===== config.mk =====
export PLATFORM = asap7
export DESIGN_NAME = sign_extend
export DESIGN_NICKNAME = d
export VERILOG_FILES = /design/src/rtl/sign_extend.sv
export SDC_FILE = /design/constraint.sdc
export NUM_CORES = 1
export LEC_CHECK = 0
export BUFFER_PORTS_ARGS = -buffer_cell BUFx2_ASAP7_75t_R
export CAP_MARGIN = 30
export CORE_MARGIN = 1.5
export CORE_UTILIZATION = 40
export CORNER = BC
export DETAILED_ROUTE_END_ITERATION = 16
export PLACE_DENSITY = 0.62
export SYNTH_ARGS = -nofsm -noshare
export SYNTH_HDL_FRONTEND = slang
export SYNTH_SLANG_ARGS = --single-unit

===== constraint.sdc =====
# times in ps, capacitances in fF
create_clock -name clk -period 110 [get_ports clk]
set_input_delay 16.5 -clock clk [delete_from_list [all_inputs] [get_ports clk]]
set_output_delay 16.5 -clock clk [all_outputs]
set_load 10 [all_outputs]

===== src/rtl/sign_extend.sv =====
// Registered 16->32 immediate extension (sign/zero/upper/sign-shl2) with a valid flag.
// Define SIGN_EXTEND_COMB_EN to bypass the output registers (zero-latency combinational build).
module sign_extend #(
    parameter int IN_W  = 16,
    parameter int OUT_W = 32
) (
    input  logic             clk,
    input  logic             rst_n,
    input  logic             in_valid,
    input  logic [1:0]       mode,
    input  logic [IN_W-1:0]  instruction,
    output logic             out_valid,
    output logic [OUT_W-1:0] q
);

    typedef enum logic [1:0] {
        MODE_SEXT     = 2'b00,
        MODE_ZEXT     = 2'b01,
        MODE_UPPER    = 2'b10,
        MODE_SEXT_SL2 = 2'b11
    } mode_e;

    generate
        if (OUT_W < 2 * IN_W) begin : g_bad_width
            $error("sign_extend: OUT_W must be at least 2*IN_W");
        end
    endgenerate

    // Fill and shift bits are constant zeros so they never pick up X from the input.
    function automatic logic [OUT_W-1:0] extend_imm(input logic [1:0] m,
                                                    input logic [IN_W-1:0] imm);
        logic signed [OUT_W-1:0] sext;
        sext = {{(OUT_W-IN_W){imm[IN_W-1]}}, imm};
        case (m)
            MODE_SEXT:  extend_imm = sext;
            MODE_ZEXT:  extend_imm = {{(OUT_W-IN_W){1'b0}}, imm};
            MODE_UPPER: extend_imm = {imm, {(OUT_W-IN_W){1'b0}}};
            default:    extend_imm = sext << 2;
        endcase
    endfunction

    logic [OUT_W-1:0] res_d;
    assign res_d = extend_imm(mode, instruction);

`ifdef SIGN_EXTEND_COMB_EN
    logic unused_clk_rst;
    assign unused_clk_rst = &{1'b0, clk, rst_n};

    assign q         = res_d;
    assign out_valid = in_valid;
`else
    logic [OUT_W-1:0] res_q;
    logic             vld_q;

    // Output stage: result only updates on accepted inputs; valid is a one-cycle pulse.
    always_ff @(posedge clk or negedge rst_n) begin
        if (!rst_n) begin
            res_q <= '0;
            vld_q <= 1'b0;
        end else begin
            vld_q <= in_valid;
            if (in_valid) begin
                res_q <= res_d;
            end
        end
    end

    assign q         = res_q;
    assign out_valid = vld_q;
`endif

endmodule


==> reports/metrics.cfg, run 1 <==
[worst_setup_path]
reg2reg_setup_slack_ps = -0.6
worstPathCellList = INVx2, BUFx6f
cp_num_cells = 2
cp-end-kind = output port
worst-r2r-cell-count = 4
timing.rr.end = q[23]
critPathLaunchType = register
rr_startpoint = q[23]
cp_top_family = flip-flops
path_class = reg -> out
cp_max_fo = 2
cpMaxStageDelayCell = DFFASRHQNx1
crit_buf_inv = 2
crit_required_ps = 94
max_stage_delay_ps = 46
arrival_ps = 112

[clock_network]
clk_latency_ps = 37
cts_tree = done
cts_sinks = 33
path_clk_slew_ps = 22
root_buffer = BUFx2
cts_made_buffers = 5
cts_htree_levels = 2
cts_buffer_depth = 2

[final_layout]
area_delta_synth_final_pct = 52.2
nNetsFinal = 295
area.sequential_um2 = 12.5
fin_util = 0.629
fill_cells = 302
drive_gt1_frac = 0.560
design_area_um2 = 37.0
insertedDiodeCount = 0
multi_input_area_um2 = 8.63

[floorplan]
num_rows = 28
start_util = 0.414
dieArea_um2 = 117
die_w_um = 10.8
core-area_um2 = 58.8
die_y_um = 10.8
boundaryPins = 54

[yosys]
synthTopCellsByCount = 34 x INVx1, 33 x DFFASRHQNx1, 28 x AO221x1
yosys_warnings = 1
synth_largest_area_cell = DFFASRHQNx1
yosysMostFrequentCell = INVx1
synth-seq-cells = 33
synth_area_um2 = 24.3
synth_top_area_frac = 0.514
syn_avg_cell_area_um2 = 0.157
ys_types = 20
synthFlopType = DFFASRHQNx1
async_reset_ff_frac = 1.00
synthCells = 155
synth.yosys.seq_area_share = 0.514
synth.area.top_cells = DFFASRHQNx1 51%, AO221x1 17%, OA21x2 6.3%

[timing]
rsz0062_at_grt = yes
hold_viol_final = 0
worst_slew_pin_slew_ps = 45.4
clock.fmax_mhz = 7780
fin_crit_ps = 129
setup_viol_count_final = 34
skew_ps = 0
drv_slew = 0
max_slew_margin = 0.858
fin_ws_ps = -18.5
min_period_over_period = 1.17

[power_and_ir_drop]
p_clk_frac = 0.211
netSwitchingFraction = 0.393
vdd_ir_drop_max_mv = 6.73
switchingPower_mw = 0.506
power_density_mw_per_mm2 = 34800
fin_total_pwr_mw = 1.29
p_leak_nw = 17.9
p_seq_frac = 0.337
internal-power_mw = 0.783
combinationalPowerShare = 0.452

[min_path]
worstHoldEndpoint = q[1]
hold_path_class = in -> reg
holdCritStartpoint = instruction[1]
min_delay_path_depth = 3

[global_routing]
grt_start_max_net_pins = 21
grtUsageTotal = 0.0667
grt_pass1_wl_um = 969
grt_pass1_vias = 1882
grt_overflow = 0

[drt]
drtPass1Iterations = 4
drcViolationCount = 0
vias = 2025
post_drt_wl_per_cell_um = 1.87
drtIter0Drc = 101
ant_nets = 0
drt_wl_total_um = 620
routed_via_density = 6.12

[place]
port_buffers = 53
gp_congestion = 0.516
detailed_place_hpwl_um = 462
placed_area_um2 = 31.6

[run_status]
violations = setup timing
status = complete, but fails checks

[run]
maxCapViolCount = 0

[worst max path at each step]
stage	from	endpoint	slack, ps
after floorplan	q[10]	q[10]	0.007
after global placement	mode[1]	q[13]	-5
after detailed placement	mode[1]	q[13]	-6
after CTS	q[29]	q[29]	-19
after global routing	q[29]	q[29]	-24
final	q[13]	q[13]	-19
[state kept, by name (all words and copies together), names as in the netlist]
signal / flops
q: 32
out_valid: 1
[power groups by stage]
stage | logic [mW] | clock network (mW) | registers [mW]
finish | 0.583 | 0.272 | 0.434
global route | 0.601 | 0.291 | 0.436
CTS | 0.568 | 0.275 | 0.432
detailed placement | 0.449 | 0 | 0.442
global placement | 0.449 | 0 | 0.441
floorplan | 0.335 | 0 | 0.440
[layout by cell type, fill, tap and decap left out]
cell / synthesis / routed
AO22x2: 1 / 1
NAND2x2: 1 / 1
AND2x4: 1 / 1
AND4x1: 10 / 10
AND4x2: 3 / 3
INVx4: 1 / 1
INVx1: 34 / 10
AND3x1: 3 / 3
BUFx2: 8 / 31
BUFx6f: 2 / 40
AND2x2: 5 / 5
BUFx8: 0 / 1
INVx2: 0 / 24
BUFx3: 1 / 28
DFFASRHQNx1: 33 / 33
AO21x1: 4 / 4
OA21x2: 15 / 15
INVx3: 1 / 2
AO221x2: 1 / 1
AO221x1: 28 / 28
TIEHIx1: 1 / 33
[metrics by stage]
step / hold slack (ps) / std cells / setup TNS [ps] / setup WS, ps
final: 2.50 / 331 / -537 / -18.5
after global routing: 0.375 / 331 / -700 / -24.0
after CTS: 1.07 / 323 / -557 / -18.9
after detailed placement: 21.4 / 297 / -104 / -5.53
after global placement: 22.0 / 297 / -92.5 / -5.39
after floorplan: -0.403 / 187 / 0 / 0.00681
[worst min-delay path: cells and delay by family]
family                 cells  cell delay [ps]
AO/OA/AOI/OAI              1               13
buffers and inverters      1               12
AND/OR/NAND/NOR            1               12
[layout make-up]
class | instances | area share
clock buffer | 7 | 0.0165
clock inverter | 1 | 0.00197
inverter | 36 | 0.0540
multi-input combinational | 72 | 0.233
sequential | 33 | 0.338
tap | 56 | 0.0441
tie | 33 | 0.0390
timing repair buffer | 93 | 0.273
[repair_timing]
action                                  4_1_cts  5_1_grt
endpoints found under the setup margin       33       33
pin swaps                                     0        1
resized for setup                           102        6
hold endpoints to repair                     14        1
hold buffers                                  4        1
setup buffers                                14        7
[routing by layer]
layer | routed length [µm] | global-route usage
M2 | 215 | 0.143
M3 | 299 | 0.130
M4 | 73 | 0.0301
M5 | 32 | 0.0242
M6 | 0 | 0
M7 | 0 | 0
[cell families after synthesis]
logic type             count (synthesis)  synth area share
other                                  1           0.00180
AO/OA/AOI/OAI                         49             0.258
AND/OR/NAND/NOR                       23            0.0971
flip-flops                            33             0.514
buffers and inverters                 49             0.129
No activity file was read; power rests on OpenSTA's default activity.
==> run 2, diff against run 1 <==
- clock period: 110 -> 162 ps (I/O delays scaled with it)
==> reports/metrics.cfg, run 2 (same netlist as run 1, synthesis figures left out) <==
[final_layout]
insertedDiodeCount = 0
fill_cells = 337
area_delta_synth_final_pct = 26.0
drive_gt1_frac = 0.391
finalNonFillerCells = 294
final_common_cell = BUFx2
fin_util = 0.521
layout_common_cells = 61 x BUFx2, 34 x INVx1, 33 x DFFASRHQNx1, 33 x TIEHIx1, 28 x AO221x1
nNetsFinal = 258
largest_register_ffs = 32

[timing]
drv_slew = 0
clock.fmax_mhz = 6970
rsz0062_at_grt = no
skew_ps = 0
finalSetupTns_ps = 0
max_slew_margin = 0.668
worst_slew_pin_slew_ps = 106
fin_crit_ps = 143
min_period_over_period = 0.885
setup_viol_count_final = 0
hold_viol_final = 0

[drt]
routed_via_density = 6.53
vias = 1919
drtIter0Drc = 119
drtPass1Iterations = 4
post_drt_wl_per_cell_um = 2.02
drcViolationCount = 0
drt_wl_total_um = 594
ant_nets = 0

[worst_setup_path]
crit_required_ps = 138
cp_top_family = flip-flops
crit_buf_inv = 2
critPathLaunchType = register
cpMaxStageDelayCell = DFFASRHQNx1
startpoint = q[16]
rr_startpoint = q[16]
path_class = reg -> out
worstPathCellList = INVx1, BUFx2
worst-r2r-cell-count = 2
cp_max_fo = 2
timing.rr.end = q[16]
reg2reg_setup_slack_ps = 74
arrival_ps = 119
max_stage_delay_ps = 42
cp-end-kind = output port

[floorplan]
die_w_um = 10.8
core-area_um2 = 58.8
die_y_um = 10.8
dieArea_um2 = 117
start_util = 0.414
boundaryPins = 54
num_rows = 28

[global_routing]
grt_start_max_net_pins = 34
grt_pass1_vias = 1738
grt_overflow = 0
grt_pass1_wl_um = 900
grtUsageTotal = 0.0623

[power_and_ir_drop]
switchingPower_mw = 0.317
combinationalPowerShare = 0.389
vdd_ir_drop_max_mv = 4.40
p_leak_nw = 11.9
p_seq_frac = 0.386
netSwitchingFraction = 0.424
internal-power_mw = 0.431
p_clk_frac = 0.225
power_density_mw_per_mm2 = 24400

[clock_network]
clk_latency_ps = 37
ctsHoldBuffers = 0
cts_buffer_depth = 2
cts_sinks = 33
postCtsSetupBuffers = 0
root_buffer = BUFx2
cts_htree_levels = 2
cts_made_buffers = 5
cts_tree = done
cts_resized = 0
path_clk_slew_ps = 23

[min_path]
hold_path_class = in -> async

[run]
maxCapViolCount = 0

[place]
gp_congestion = 0.489
port_buffers = 53
detailed_place_hpwl_um = 427
dp_cells = 286

[run_status]
status = finished clean

run 2: area by class of cell:
cell class	count	area (µm²)	share of cell area
sequential	33	12.5	0.408
multi-input combinational	72	8.63	0.282
timing repair buffer	56	4.18	0.137
inverter	36	1.65	0.0538
tap	56	1.63	0.0533
tie	33	1.44	0.0471
clock buffer	8	0.583	0.0190
run 2: power groups by stage:
stage	logic [mW]	clock network (mW)	registers, mW
2_1_floorplan	0.226	0	0.295
3_3_place_gp	0.292	0	0.296
3_5_place_dp	0.292	0	0.297
4_1_cts	0.293	0.169	0.289
5_1_grt	0.301	0.177	0.290
6_report	0.291	0.168	0.289
run 2: worst max-delay path by stage:
stage	depth (start not counted)	to	slack, ps
2_1_floorplan	2	q[16]	41
3_3_place_gp	4	q[27]	32
3_5_place_dp	4	q[16]	31
4_1_cts	2	q[27]	18
5_1_grt	2	q[0]	14
6_report	2	q[16]	19
run 2: metal layers:
layer / vias up / wire length, µm / track usage
M1: 682 / - / -
M5: 0 / 28 / 0.0216
M4: 33 / 60 / 0.0266
M6: 0 / 0 / 0
M3: 134 / 269 / 0.115
M2: 1070 / 235 / 0.143
M7: - / 0 / 0
run 2: worst register-to-register path, stage delays in order, from the launching register on:
cell and delay (ps):
DFFASRHQNx1 42, INVx1 10, AO221x2 25
run 2: through the flow:
step / area [µm²] / worst slack [ps] / total power, mW / hold WS, ps
final: 30.6 / 18.6 / 0.748 / 1.29
after global routing: 30.6 / 13.6 / 0.768 / 1.55
after CTS: 30.6 / 17.7 / 0.751 / 3.85
after detailed placement: 30.0 / 30.8 / 0.588 / 46.3
after global placement: 30.0 / 32.0 / 0.588 / 47.1
after floorplan: 25.7 / 40.9 / 0.521 / 7.40
==> run 3, diff against run 2 <==
- REMOVE_ABC_BUFFERS: not set -> 1
==> reports/metrics.cfg, run 3 (same netlist as run 1, synthesis figures left out) <==
[global_routing]
globalRoutem3Util = 0.100
grt_pass1_vias = 1700
grt_start_max_net_pins = 34
grt_pass1_wl_um = 849
use_m4 = 0.0337
grtUsageTotal = 0.0589
grt_overflow = 0
grtUsagem2 = 0.136
busiest_layer = M2

[power_and_ir_drop]
netSwitchingFraction = 0.387
vdd_ir_drop_max_mv = 5.29
p_clk_frac = 0.298
combinationalPowerShare = 0.351
switchingPower_mw = 0.319
p_seq_frac = 0.351
power_density_mw_per_mm2 = 26500
p_leak_nw = 12.3
internal-power_mw = 0.504

[timing]
fin_crit_ps = 143
finalSetupTns_ps = 0
max_slew_margin = 0.669
skew_ps = 0
rsz0062_at_grt = no
hold_viol_final = 0
setup_viol_count_final = 0
drv_slew = 0
worst_slew_pin_slew_ps = 106
min_period_over_period = 0.886
clock.fmax_mhz = 6970

[clock_network]
cts_buffer_depth = 2
cts_tree = done
postCtsSetupBuffers = 0
cts_made_buffers = 5
root_buffer = BUFx2
clk_latency_ps = 38
path_clk_slew_ps = 24
ctsHoldBuffers = 0
cts_sinks = 33
cts_resized = 0
cts_htree_levels = 2

[worst_setup_path]
max_stage_delay_ps = 43
arrival_ps = 119
path_class = reg -> out
cp_top_family = flip-flops
cpMaxStageDelayCell = DFFASRHQNx1
critPathLaunchType = register
cp-end-kind = output port
crit_required_ps = 138
crit_buf_inv = 2
worstPathCellList = INVx1, BUFx2
cp_max_fo = 2

[drt]
post_drt_wl_per_cell_um = 1.84
routed_via_density = 6.23
drtIter0Drc = 88
drtPass1Iterations = 4
drcViolationCount = 0
ant_nets = 0
vias = 1837
drt_wl_total_um = 542

[place]
port_buffers = 53
gp_congestion = 0.531
placed_area_um2 = 30.1
detailed_place_hpwl_um = 403

[final_layout]
largest_register_ffs = 32
drive_gt1_frac = 0.393
design_area_um2 = 31.0
insertedDiodeCount = 0
layout_common_cells = 58 x BUFx2, 34 x INVx1, 33 x DFFASRHQNx1, 33 x TIEHIx1, 28 x AO221x1
nNetsFinal = 259
area_delta_synth_final_pct = 27.6
final_common_cell = BUFx2

[min_path]
hold_path_class = in -> async

[floorplan]
core-area_um2 = 58.8
num_rows = 28
die_w_um = 10.8
boundaryPins = 54
die_y_um = 10.8
start_util = 0.414
dieArea_um2 = 117

[run_status]
status = finished clean

[run]
maxCapViolCount = 0

==> run 3: cell types whose count changed in the layout (fill, tap and decap cells not counted), sizes merged <==
cell  previous run  this run
BUF             64        65
==> run 3: area by class of cell <==
class,count,area [µm²]
flip-flops and latches,33,12.5
repair buffers,57,4.21
clock buffers,8,0.948
tie cells,33,1.44
well taps,56,1.63
multi-input cells,72,8.63
fillers,366,27.8
inverters,36,1.65
==> run 3: worst reg2reg max path: cells and delay by family, from the launching register on <==
kind	cells	stage delay (ps)
AOI/OAI and AO/OA	1	24
buffers and inverters	1	10
DFF	1	42
==> run 3: final timing paths <==
| check | to | slack [ps] | start | cells after the start |
|---|---|---|---|---|
| setup reg to reg | q[16] | 76 | q[16] | 2 |
| hold / removal | q[2] | 0.08 | rst_n | 1 |
| min in group clk | q[0] | 7 | instruction[0] | 3 |
| setup / recovery | q[5] | 19 | q[5] | 2 |
| hold reg to reg | q[1] | 49 | q[1] | 2 |
| max in group asynchronous | q[9] | 139 | rst_n | 1 |
==> run 3: power groups by stage <==
stage / Sequential [mW] / Clock (mW) / Combinational, mW
final: 0.289 / 0.246 / 0.289
after detailed placement: 0.296 / 0 / 0.290
after global placement: 0.296 / 0 / 0.290
after CTS: 0.289 / 0.246 / 0.291
after floorplan: 0.295 / 0 / 0.209
after global routing: 0.290 / 0.257 / 0.300
==> run 3: stage by stage <==
step                setup slack (ps)  utilization  instances  power (mW)  hold slack (ps)
floorplan                       33.5            -        174       0.505             7.40
global placement                31.1        0.512        287       0.586             44.8
detailed placement              29.9        0.512        287       0.587             45.3
CTS                             17.6        0.528        295       0.826             1.62
global route                    12.2        0.528        295       0.848             1.46
finish                          18.5        0.528        295       0.823           0.0822
==> run 3: metal layers <==
| layer | wire [µm] | up-vias |
|---|---|---|
| M1 | - | 684 |
| M2 | 205 | 944 |
| M3 | 227 | 173 |
| M4 | 85 | 36 |
| M5 | 23 | 0 |
| M6 | 0 | 0 |
| M7 | 0 | - |
